<file path="src/rtl/lsu_mem_if.sv">
// Load/store unit: one data-memory transaction per request over a valid/ready bus,
// with lane steering, load extension and bus timeout. Optional macro: LSU_MISALIGN_TRAP_EN.
module lsu_mem_if #(
    parameter int unsigned TIMEOUT_CYCLES = 16,
    parameter int unsigned ADDR_W         = 32
) (
    input  logic              clk,
    input  logic              reset,
    input  logic              req_valid,
    input  logic              req_we,
    input  logic [2:0]        funct3,
    input  logic [ADDR_W-1:0] addr,
    input  logic [31:0]       wdata,
    output logic              stall,
    output logic              done,
    output logic [31:0]       rdata,
    output logic              err,
    output logic              mem_valid,
    output logic              mem_we,
    output logic [ADDR_W-1:0] mem_addr,
    output logic [3:0]        mem_wstrb,
    output logic [31:0]       mem_wdata,
    input  logic              mem_ready,
    input  logic [31:0]       mem_rdata
);

    localparam int unsigned CNT_W = (TIMEOUT_CYCLES > 0) ? $clog2(TIMEOUT_CYCLES + 1) : 1;

    typedef enum logic [1:0] {
        S_IDLE,
        S_REQ,
        S_DONE
    } state_t;

    state_t state_q, state_d;

    logic             we_q;
    logic [2:0]       f3_q;
    logic [1:0]       off_q;
    logic [CNT_W-1:0] cnt_q, cnt_d;

    logic              mem_valid_q;
    logic              mem_we_q;
    logic [ADDR_W-1:0] mem_addr_q;
    logic [3:0]        mem_wstrb_q;
    logic [31:0]       mem_wdata_q;
    logic [31:0]       rdata_q;
    logic              err_q;

    logic        req_legal;
    logic        req_misal;
    logic        req_ok;
    logic [1:0]  off_d;
    logic [3:0]  wstrb_d;
    logic [31:0] wdata_d;
    logic [31:0] rdata_d;
    logic [31:0] shifted;
    logic        timeout_hit;

    // Request decode: legality, effective lane offset and store lane steering
    always_comb begin
        if (req_we)
            req_legal = funct3 inside {3'b000, 3'b001, 3'b010};
        else
            req_legal = funct3 inside {3'b000, 3'b001, 3'b010, 3'b100, 3'b101};

`ifdef LSU_MISALIGN_TRAP_EN
        req_misal = ((funct3[1:0] == 2'b01) && addr[0]) ||
                    ((funct3[1:0] == 2'b10) && (addr[1:0] != 2'b00));
`else
        req_misal = 1'b0;
`endif
        req_ok = req_legal && !req_misal;

        // Without the trap, low bits below the access size are simply ignored
        case (funct3[1:0])
            2'b00:   off_d = addr[1:0];
            2'b01:   off_d = {addr[1], 1'b0};
            default: off_d = 2'b00;
        endcase

        case (funct3[1:0])
            2'b00: begin
                wstrb_d = 4'b0001 << off_d;
                wdata_d = {4{wdata[7:0]}};
            end
            2'b01: begin
                wstrb_d = 4'b0011 << off_d;
                wdata_d = {2{wdata[15:0]}};
            end
            default: begin
                wstrb_d = 4'b1111;
                wdata_d = wdata;
            end
        endcase
        if (!req_we)
            wstrb_d = '0;
    end

    // Load extraction from the returned word
    always_comb begin
        shifted = mem_rdata >> {off_q, 3'b000};
        case (f3_q)
            3'b000:  rdata_d = {{24{shifted[7]}}, shifted[7:0]};
            3'b100:  rdata_d = {24'h0, shifted[7:0]};
            3'b001:  rdata_d = {{16{shifted[15]}}, shifted[15:0]};
            3'b101:  rdata_d = {16'h0, shifted[15:0]};
            default: rdata_d = mem_rdata;
        endcase
        if (we_q)
            rdata_d = '0;
    end

    // Saturating wait counter; ready in the final cycle still completes normally
    always_comb begin
        if (cnt_q == CNT_W'(TIMEOUT_CYCLES))
            cnt_d = cnt_q;
        else
            cnt_d = cnt_q + CNT_W'(1);
        timeout_hit = (TIMEOUT_CYCLES != 0) && !mem_ready &&
                      (cnt_d == CNT_W'(TIMEOUT_CYCLES));
    end

    always_ff @(posedge clk) begin
        if (!reset)
            state_q <= S_IDLE;
        else
            state_q <= state_d;
    end

    always_comb begin
        state_d = state_q;
        case (state_q)
            S_IDLE: begin
                if (req_valid)
                    state_d = req_ok ? S_REQ : S_DONE;
            end
            S_REQ: begin
                if (mem_ready || timeout_hit)
                    state_d = S_DONE;
            end
            S_DONE:  state_d = S_IDLE;
            default: state_d = S_IDLE;
        endcase
    end

    always_comb begin
        stall = ((state_q == S_IDLE) && req_valid) || (state_q == S_REQ);
        done  = (state_q == S_DONE);
    end

    always_ff @(posedge clk) begin
        if (!reset) begin
            we_q        <= 1'b0;
            f3_q        <= '0;
            off_q       <= '0;
            cnt_q       <= '0;
            mem_valid_q <= 1'b0;
            mem_we_q    <= 1'b0;
            mem_addr_q  <= '0;
            mem_wstrb_q <= '0;
            mem_wdata_q <= '0;
            rdata_q     <= '0;
            err_q       <= 1'b0;
        end else begin
            case (state_q)
                S_IDLE: begin
                    cnt_q <= '0;
                    if (req_valid) begin
                        if (req_ok) begin
                            we_q        <= req_we;
                            f3_q        <= funct3;
                            off_q       <= off_d;
                            mem_valid_q <= 1'b1;
                            mem_we_q    <= req_we;
                            mem_addr_q  <= {addr[ADDR_W-1:2], 2'b00};
                            mem_wstrb_q <= wstrb_d;
                            mem_wdata_q <= wdata_d;
                        end else begin
                            err_q   <= 1'b1;
                            rdata_q <= '0;
                        end
                    end
                end
                S_REQ: begin
                    if (mem_ready) begin
                        mem_valid_q <= 1'b0;
                        rdata_q     <= rdata_d;
                        err_q       <= 1'b0;
                    end else if (timeout_hit) begin
                        mem_valid_q <= 1'b0;
                        rdata_q     <= '0;
                        err_q       <= 1'b1;
                    end else begin
                        cnt_q <= cnt_d;
                    end
                end
                default: ;
            endcase
        end
    end

    assign mem_valid = mem_valid_q;
    assign mem_we    = mem_we_q;
    assign mem_addr  = mem_addr_q;
    assign mem_wstrb = mem_wstrb_q;
    assign mem_wdata = mem_wdata_q;
    assign rdata     = rdata_q;
    assign err       = err_q;

endmodule

</file>
<file path="config.mk">
export PLATFORM = asap7
export DESIGN_NAME = lsu_mem_if
export DESIGN_NICKNAME = d
export VERILOG_FILES = /design/src/rtl/lsu_mem_if.sv
export SDC_FILE = /design/constraint.sdc
export NUM_CORES = 1
export LEC_CHECK = 0
export ABC_AREA = 1
export BUFFER_PORTS_ARGS = -buffer_cell BUFx2_ASAP7_75t_R
export CAP_MARGIN = 25
export CORE_AREA = 1 1 15.9 16.1
export CORNER = BC
export DETAILED_ROUTE_END_ITERATION = 10
export DIE_AREA = 0 0 16.9 17.1
export HOLD_SLACK_MARGIN = 2.0
export PLACE_DENSITY = 0.67
export SLEW_MARGIN = 30
export SYNTH_ARGS = -nofsm -noshare
export SYNTH_HDL_FRONTEND = slang
export SYNTH_SLANG_ARGS = --single-unit
</file>
<file path="constraint.sdc">
# times in ps, capacitances in fF
create_clock -name clk -period 210 [get_ports clk]
set_input_delay 52.5 -clock clk [delete_from_list [all_inputs] [get_ports clk]]
set_output_delay 52.5 -clock clk [all_outputs]
set_load 1 [all_outputs]
</file>
==> impl_results.md, run 1 <==
- Status: finished clean
- Grt ovf: 0
- CP Capture Type: output pin
- Worst Reg-to-Reg Cells: 7
- CTS H-tree lvls: 4
- Die Wd: 16.9 um
- Synth warnings: 1
- Worst-path maximum fanout: 3
- Pwr dens: 21800 nW/um^2
- FF+latch count, synth: 113
- Pin count of the biggest net entering global routing: 45
- Antenna cells: 0
- Vias in the first global route: 7103
- 1st-pass router iterations: 5
- Synthesized area: 97.9 um^2
- Final min period: 200 ps
- Post-Syn Area per Cell: 0.119 um^2
- Filler cell count: 1267
- Min-Delay Path Depth: 3
- RSZ-0062 raised after global routing: no
- Cts hold-fix bufs: 0
- FP Rows: 55
- Inst Count DP: 1132
- Worst hold start: addr[31]
- Post-synthesis xor/xnor area fraction: 0
- Final slew viol count: 0
- M4 Wirelength: 251 um
- Die H: 17.1 um
- Layout net count: 1147
- Worst skew pair latency: 62 ps
- Post-synthesis adder-cell area fraction: 0
- Total power: 2.69 mW
- Placer Congestion: 0.583
- Critical path arrival: 148 ps
- Hold EP: mem_addr[31]$_SDFFE_PN0P_
- CP startpoint kind: flip-flop
- GRT Overall Usage: 0.0917
- Routed M2 length: 846 um
- Max_cap viols: 0
- Die Area: 289 um^2
- Average wire per standard cell: 1.85 um
- M3 wire length: 973 um
- CTS tree: built
- Clock sinks: 113
- Num CTS Buffers: 17
- Setup violations, final: 0
- Clock root buffer: BUFx4
- Residual DRC: 0
- Post-Layout Cell Count: 1166
- First-pass GRT wire length: 3420 um
- Worst-Margin Slew: 87.9 ps
- Number of post-CTS setup repair buffers: 2
- Sequential cell area: 33.0 um^2
- Register area share after synthesis: 0.337
- Worst hold path class: in2reg
- Fmax: 5000 MHz
- CTS max path bufs: 2
- Count of cell types in the netlist: 26
- Slew headroom: 0.725
- Setup TNS: 0 ps
- CTS resizes: 0
- Worst-path clk slew: 12 ps
- Total detailed-routing wirelength: 2160 um
- Share of cells above drive strength 1: 0.365
- Largest family of logic cells by synthesized area: compound AO/OA/AOI/OAI gates
- Compound-Gate Fraction of Synth Area: 0.353
- Initial DRC count: 177
- Final hold vios: 0
- Reg-to-Reg Start: cnt_q[2]$_SDFFE_PN0P_
- R2R Path End: rdata[2]$_SDFFE_PN0P_
- Final period util: 0.953
- Reg2reg setup slack: 17 ps
- Layout area overhead: 26.1%
- CP required: 158 ps
- Final Skew: 4.75 ps
- Core Box Area: 221 um^2
- Via Count: 7357
- Peak VDD IR: 6900 uV
- CP Class: reg2out
- Via-per-instance ratio: 6.31
- Half-perimeter wire length after detailed placement: 1730 um
- I/O pin count: 209
- Area of the multi-input gates: 53.1 um^2
- Antenna viol nets, final: 0
- IO buf count: 206
- Pleak: 77.4 nW
- Post-Syn Instances: 825
- Initial Util: 0.444
- Simple-gate share of the synthesized area: 0.189
kinds of logic (layout without fill, tap and decap cells):
kind of cell    Yosys count  after routing
buf+inv                 208            438
compound gates          300            300
simple gates            203            203
flops                   113            113
other cells               1              2
critical path: stages (launching register included):
cell	delay [ps]
DFFHQNx1	39
INVx1	13
OA21x2	21
BUFx2	15
how the worst max path moves through the flow:
stage / from / endpoint / depth (start not counted)
3_5_place_dp: funct3[2] / mem_wdata[19]$_SDFFE_PN0P_ / 8
4_1_cts: state_q[0]$_SDFFE_PN0P_ / stall / 3
6_report: state_q[0]$_SDFFE_PN0P_ / stall / 3
5_1_grt: state_q[0]$_SDFFE_PN0P_ / stall / 3
3_3_place_gp: funct3[2] / mem_wdata[23]$_SDFFE_PN0P_ / 8
2_1_floorplan: funct3[1] / mem_wdata[10]$_SDFFE_PN0P_ / 8
layer usage:
| layer | share of wire | global-route usage | up-vias |
|---|---|---|---|
| M1 | - | - | 3059 |
| M2 | 0.39 | 0.204 | 3807 |
| M3 | 0.45 | 0.169 | 381 |
| M4 | 0.12 | 0.0488 | 110 |
| M5 | 0.042 | 0.0313 | 0 |
| M6 | 0 | 0 | 0 |
| M7 | 0 | 0 | - |
final cells by class:
type / count / share of cell area
well taps: 110 / 0.0260
clock inverters: 9 / 0.0107
repair buffers: 253 / 0.168
tie cells: 2 / 0.000709
inverters: 153 / 0.0551
clock buffers: 23 / 0.0426
flip-flops and latches: 113 / 0.267
multi-input cells: 503 / 0.430
power by group:
part	internal [mW]	leakage (nW)	switching, mW
clock network	0.746	5.85	0.414
logic	0.264	53.1	0.359
registers	0.886	18.5	0.0181
total	1.90	77.4	0.791
per-stage QoR:
step | setup WS (ps) | hold WS (ps) | util | cell area (um^2)
after floorplan | 5.64 | 35.1 | - | 97.9
after global placement | 4.69 | 36.0 | 0.529 | 117
after detailed placement | 2.65 | 36.4 | 0.529 | 117
after CTS | 7.62 | 4.98 | 0.560 | 123
after global routing | 1.56 | 2.56 | 0.560 | 123
final | 9.93 | 5.78 | 0.560 | 123
cells in the final DEF, fill, tap and decap left out, types with 3 or more instances in the layout:
master,count
AOI211x1,16
NAND3x1,6
INVx1,146
BUFx10,16
OA21x2,61
INVx5,3
AND2x2,27
BUFx6f,22
BUFx2,206
AO221x1,8
INVx2,6
OAI21x1,79
NOR2x1,28
AOI21x1,113
BUFx24,4
AND3x1,5
INVx3,3
NAND2x1,129
BUFx3,24
DFFHQNx1,113
AO21x1,23
synthesized netlist by cell type (all sizes together):
| cell type | instances | share of area |
|---|---|---|
| AOI211 | 16 | 0.029 |
| AO21 | 23 | 0.021 |
| OR3 | 1 | 0.00089 |
| DFFHQN | 113 | 0.34 |
| AND2 | 27 | 0.024 |
| AO221 | 8 | 0.012 |
| NOR2 | 30 | 0.028 |
| NAND3 | 6 | 0.0098 |
| AND3 | 5 | 0.0045 |
| NAND2 | 131 | 0.12 |
| OA21 | 61 | 0.064 |
| OR4 | 2 | 0.0021 |
| OAI21 | 79 | 0.094 |
| TIELO | 1 | 0.00045 |
| INV | 153 | 0.069 |
| BUF | 55 | 0.052 |
| OR2 | 1 | 0.00089 |
| AOI21 | 113 | 0.13 |
registers in the layout, summed over array words and instances, names as in the netlist:
signal     flops
f3_q           3
err            1
mem_addr      30
mem_valid      1
mem_wstrb      4
state_q        2
off_q          2
mem_we         1
mem_wdata     32
cnt_q          5
rdata         32
Note: power is estimated with default switching activity, not from simulation.
==> run 2: changes to the inputs <==
- BUFFER_PORTS_ARGS: -buffer_cell BUFx2_ASAP7_75t_R -> -buffer_cell BUFx3_ASAP7_75t_R
==> run 2 against run 1 <==
Sequential share of layout area fell by 0.62 points. Hold slack got worse by 1.2 ps. Critical path depth did not move. Critical endpoint unchanged.
==> impl_results.md, run 2 (synthesized netlist as in run 1, its figures left out) <==
- Sequential cell area: 33.0 um^2
- Final setup margin: 9.89 ps
- Pin count of the biggest net entering global routing: 40
- Clock share of power: 0.421
- Average wire per standard cell: 1.88 um
- Initial DRC count: 126
- Worst skew pair latency: 61 ps
- Hold EP: mem_addr[31]$_SDFFE_PN0P_
- Final slew viol count: 0
- IO buf count: 206
- Half-perimeter wire length after detailed placement: 1750 um
- 1st-pass router iterations: 4
- Core Box Area: 221 um^2
- Worst Reg-to-Reg Cells: 8
- Seq pwr share: 0.337
- Vias in the first global route: 7019
- Worst-Margin Slew: 109 ps
- Num CTS Buffers: 17
- First-pass GRT wire length: 3490 um
- CTS max path bufs: 2
- Final period util: 0.953
- Grt ovf: 0
- Share of cells above drive strength 1: 0.369
- Worst-path clk slew: 13 ps
- Setup TNS: 0 ps
- Residual DRC: 0
- Initial Util: 0.444
- Total detailed-routing wirelength: 2200 um
- Critical path's largest stage delay: 39 ps
- RSZ-0062 raised after global routing: no
- GRT Overall Usage: 0.0933
- CP startpoint kind: flip-flop
- Final min period: 200 ps
- Antenna cells: 0
- Sw Ratio: 0.307
- Top delay family on crit path: flip-flops
- CTS H-tree lvls: 4
- Placer Congestion: 0.587
- Min-Delay Path Depth: 3
- Fmax: 5000 MHz
- Peak VDD IR: 6980 uV
- Antenna viol nets, final: 0
- Die Area: 289 um^2
- Area of the multi-input gates: 53.1 um^2
- CP max stage cell: DFFHQNx1
- Die H: 17.1 um
- Power Internal: 1.86 mW
- Post-place setup slack: 5.49 ps
- Final Skew: 3.71 ps
- Filler cell count: 1233
- Cell depth of the worst setup path: 3
- Reg-to-Reg Start: state_q[1]$_SDFFE_PN0P_
- Max_cap viols: 0
- M3 wire length: 1000 um
- Die Wd: 16.9 um
- FP Rows: 55
- Via-per-instance ratio: 6.35
- Pleak: 82.1 nW
- Slew headroom: 0.659
- Clock sinks: 113
- CTS tree: built
- Core Util, Final: 0.573
- Setup violations, final: 0
- Critical path arrival: 148 ps
- CP Class: reg2out
- Comb power frac: 0.242
- Layout area overhead: 29.2%
- Final hold vios: 0
- Worst hold start: addr[31]
- Layout net count: 1152
- Psw: 0.822 mW
- Worst Path Buf+Inv: 2
- Pwr dens: 21200 nW/um^2
- CP required: 158 ps
- R2R Path End: mem_addr[25]$_SDFFE_PN0P_
- Routed M2 length: 854 um
- I/O pin count: 209
- Reg2reg setup slack: 21 ps
- M4 Wirelength: 247 um
- Most frequent cells in the layout: 229 x BUFx3, 146 x INVx1, 129 x NAND2x1
- Worst-path maximum fanout: 3
- Via Count: 7431
- Status: finished clean
- Clock root buffer: BUFx4
- Most common cell after layout, fill and taps aside: BUFx3
- CP Capture Type: output pin
- Worst hold path class: in2reg
- Cell breakdown of the critical path: INVx1 -> OA21x2 -> BUFx3
==> run 2: cell count changes in the layout (fill, tap and decap cells not counted), moves of 2 or more <==
cell and delta:
BUFx3 +205, BUFx12 -2, BUFx2 -196, BUFx6f -3
==> run 2: power by group through the flow <==
stage / Clock, mW / Combinational, mW / Sequential (mW)
4_1_cts: 1.14 / 0.649 / 0.904
3_5_place_dp: 0 / 0.645 / 0.929
2_1_floorplan: 0 / 0.459 / 0.927
5_1_grt: 1.17 / 0.680 / 0.905
6_report: 1.13 / 0.648 / 0.904
3_3_place_gp: 0 / 0.643 / 0.929
==> run 2: metrics by stage <==
step	hold WS, ps	total power, mW	cell area (um^2)	instances
after floorplan	35.1	1.39	97.9	826
after global placement	36.0	1.57	119	1127
after detailed placement	36.7	1.57	119	1127
after CTS	2.10	2.69	126	1161
after global routing	2.12	2.76	126	1171
final	4.55	2.68	126	1171
==> run 2: area by class of cell <==
type | instances | area share
clock buffers | 20 | 0.0370
clock inverters | 12 | 0.0167
inverters | 153 | 0.0538
multi-input cells | 503 | 0.420
flip-flops and latches | 113 | 0.261
well taps | 110 | 0.0254
tie cells | 2 | 0.000692
repair buffers | 258 | 0.186
==> run 2: layer usage <==
metal	global-route usage	vias to the layer above
M3	0.172	362
M7	0	-
M5	0.0309	2
M6	0	0
M2	0.208	3891
M4	0.0484	107
M1	-	3069
==> run 2: what timing repair did <==
action,4_1_cts,5_1_grt
endpoints found under the hold margin,0,10
hold buffers,0,10
setup buffers,2,0
resized for setup,1,0
setup endpoints to repair,1,0
==> run 2: worst max-delay path by stage <==
stage	from	endpoint	slack, ps
finish	state_q[0]$_SDFFE_PN0P_	stall	10
global route	state_q[0]$_SDFFE_PN0P_	stall	4
CTS	state_q[0]$_SDFFE_PN0P_	stall	8
detailed placement	funct3[2]	mem_wdata[20]$_SDFFE_PN0P_	5
global placement	funct3[2]	mem_wdata[20]$_SDFFE_PN0P_	8
floorplan	funct3[1]	mem_wdata[10]$_SDFFE_PN0P_	6
==> run 2: worst register-to-register path: cells and delay by family, from the launching register on <==
kind / cells / stage delay (ps)
AO/OA/AOI/OAI: 2 / 20
buffers and inverters: 3 / 60
AND/OR/NAND/NOR: 3 / 44
flip-flops: 1 / 50
==> run 3: changes to the inputs <==
- CORE_AREA: 1 1 15.9 16.1 -> 1 1 14.6 14.8
- DIE_AREA: 0 0 16.9 17.1 -> 0 0 15.6 15.8
- PLACE_DENSITY: 0.67 -> 0.78
==> run 3 against run 2 <==
Fmax grew 0.24%. Design area decreased by 0.55%. Clock skew increased by 1.3 ps. First-iteration DRC count down 4.0%. Global-route usage rose by 1.3 points. Non-clock buffer count fell by 3.
==> impl_results.md, run 3 (synthesized netlist as in run 1, its figures left out) <==
- Pwr dens: 21900 nW/um^2
- Total power: 2.76 mW
- CTS tree: built
- 1st-pass router iterations: 4
- Num CTS Buffers: 17
- End of the critical path: stall
- Pin count of the biggest net entering global routing: 45
- CP required: 158 ps
- Setup crit start: state_q[0]$_SDFFE_PN0P_
- Residual DRC: 0
- Core Util, Final: 0.687
- Die Area: 246 um^2
- Antenna viol nets, final: 0
- Max_cap viols: 0
- Most common cell after layout, fill and taps aside: BUFx3
- Clock sinks: 113
- Final hold vios: 0
- Initial DRC count: 121
- CTS H-tree lvls: 4
- RSZ-0062 raised after global routing: no
- Post-place setup slack: 5.84 ps
- Critical path arrival: 147 ps
- Worst Reg-to-Reg Cells: 8
- Finished layout cell area: 126 um^2
- Slew headroom: 0.729
- Final min period: 200 ps
- Antenna cells: 0
- Die H: 15.8 um
- Reg2reg setup slack: 17 ps
- CP Capture Type: output pin
- FP Rows: 50
- Most frequent cells in the layout: 234 x BUFx3, 145 x INVx1, 129 x NAND2x1
- Sequential cell area: 33.0 um^2
- Worst skew pair latency: 63 ps
- Worst-path clk slew: 12 ps
- Final slew viol count: 0
- Worst-Margin Slew: 86.9 ps
- Grt ovf: 0
- Clock root buffer: BUFx4
- Half-perimeter wire length after detailed placement: 1680 um
- Vias in the first global route: 7215
- Area of the multi-input gates: 53.1 um^2
- M3 wire length: 1010 um
- Initial Util: 0.535
- Average wire per standard cell: 1.83 um
- Setup TNS: 0 ps
- Final setup margin: 10.4 ps
- Die Wd: 15.6 um
- I/O pin count: 209
- Filler cell count: 1004
- R2R Path End: mem_addr[26]$_SDFFE_PN0P_
- Setup violations, final: 0
- Via Count: 7440
- IO buf count: 206
- Fmax: 5010 MHz
- Share of cells above drive strength 1: 0.367
- Peak VDD IR: 7200 uV
- Layout net count: 1149
- Total detailed-routing wirelength: 2120 um
- Status: finished clean
- Final period util: 0.951
- Routed M2 length: 737 um
- CTS max path bufs: 2
- Worst hold path class: in2reg
- Placer Congestion: 0.580
- M4 Wirelength: 264 um
- GRT Overall Usage: 0.107
- Core Box Area: 183 um^2
- Reg-to-Reg Start: state_q[0]$_SDFFE_PN0P_
- CP Class: reg2out
- Layout area overhead: 28.5%
- Via-per-instance ratio: 6.42
- CP startpoint kind: flip-flop
- Worst-path maximum fanout: 3
- Final Skew: 5.01 ps
- DP Area: 118 um^2
- Pleak: 82.3 nW
- First-pass GRT wire length: 3400 um
-- run 3: cell count changes in the layout (fill, tap and decap cells not counted), sizes merged --
cell / previous run / this run
CKINVDC: 4 / 1
-- run 3: worst max-delay path: stages (launching register included) --
cell and delay (ps):
DFFHQNx1 42, INVx2 10, OA21x2 19, BUFx3 14
-- run 3: cell type report --
type | count | area share
well taps | 100 | 0.0232
tie cells | 2 | 0.000696
clock buffers | 23 | 0.0444
multi-input cells | 503 | 0.422
flip-flops and latches | 113 | 0.262
inverters | 153 | 0.0543
repair buffers | 255 | 0.185
clock inverters | 9 | 0.00870
-- run 3: timing repair --
item | 4_1_cts | 5_1_grt
endpoints found under the hold margin | 0 | 8
gates resized for setup | 0 | 1
setup buffers | 2 | 0
hold buffers | 0 | 8
pin swaps | 1 | 0
endpoints found under the setup margin | 1 | 1
-- run 3: metrics by stage --
step | hold WS, ps | instances
floorplan | 35.1 | 826
global route | 2.10 | 1158
detailed placement | 37.8 | 1116
CTS | 2.91 | 1150
finish | 3.89 | 1158
global placement | 36.2 | 1116
-- run 3: metal layers --
metal  vias to the layer above  global-route usage  part of all wire
M2                        3838               0.216              0.35
M7                           -                   0                 0
M1                        3063                   -                 -
M6                           0                   0                 0
M4                         123              0.0585              0.12
M3                         416               0.211              0.47
M5                           0              0.0383             0.053
-- run 3: worst min-delay path by stage --
stage               slack (ps)                         to  cells past startpoint                   start
finish                       4   mem_addr[9]$_SDFFE_PN0P_                      3                 addr[9]
CTS                          3      cnt_q[0]$_SDFFE_PN0P_                      3                   reset
floorplan                   35           err$_SDFFE_PN0P_                      1        err$_SDFFE_PN0P_
detailed placement          38           err$_SDFFE_PN0P_                      1        err$_SDFFE_PN0P_
global placement            36     mem_valid$_SDFFE_PN0P_                      1  mem_valid$_SDFFE_PN0P_
global route                 2  mem_addr[30]$_SDFFE_PN0P_                      3                addr[30]
-- run 3: power by group --
group	leakage (nW)	switching, mW	internal, mW
logic	57.6	0.360	0.283
clock network	6.19	0.414	0.797
registers	18.5	0.0185	0.886
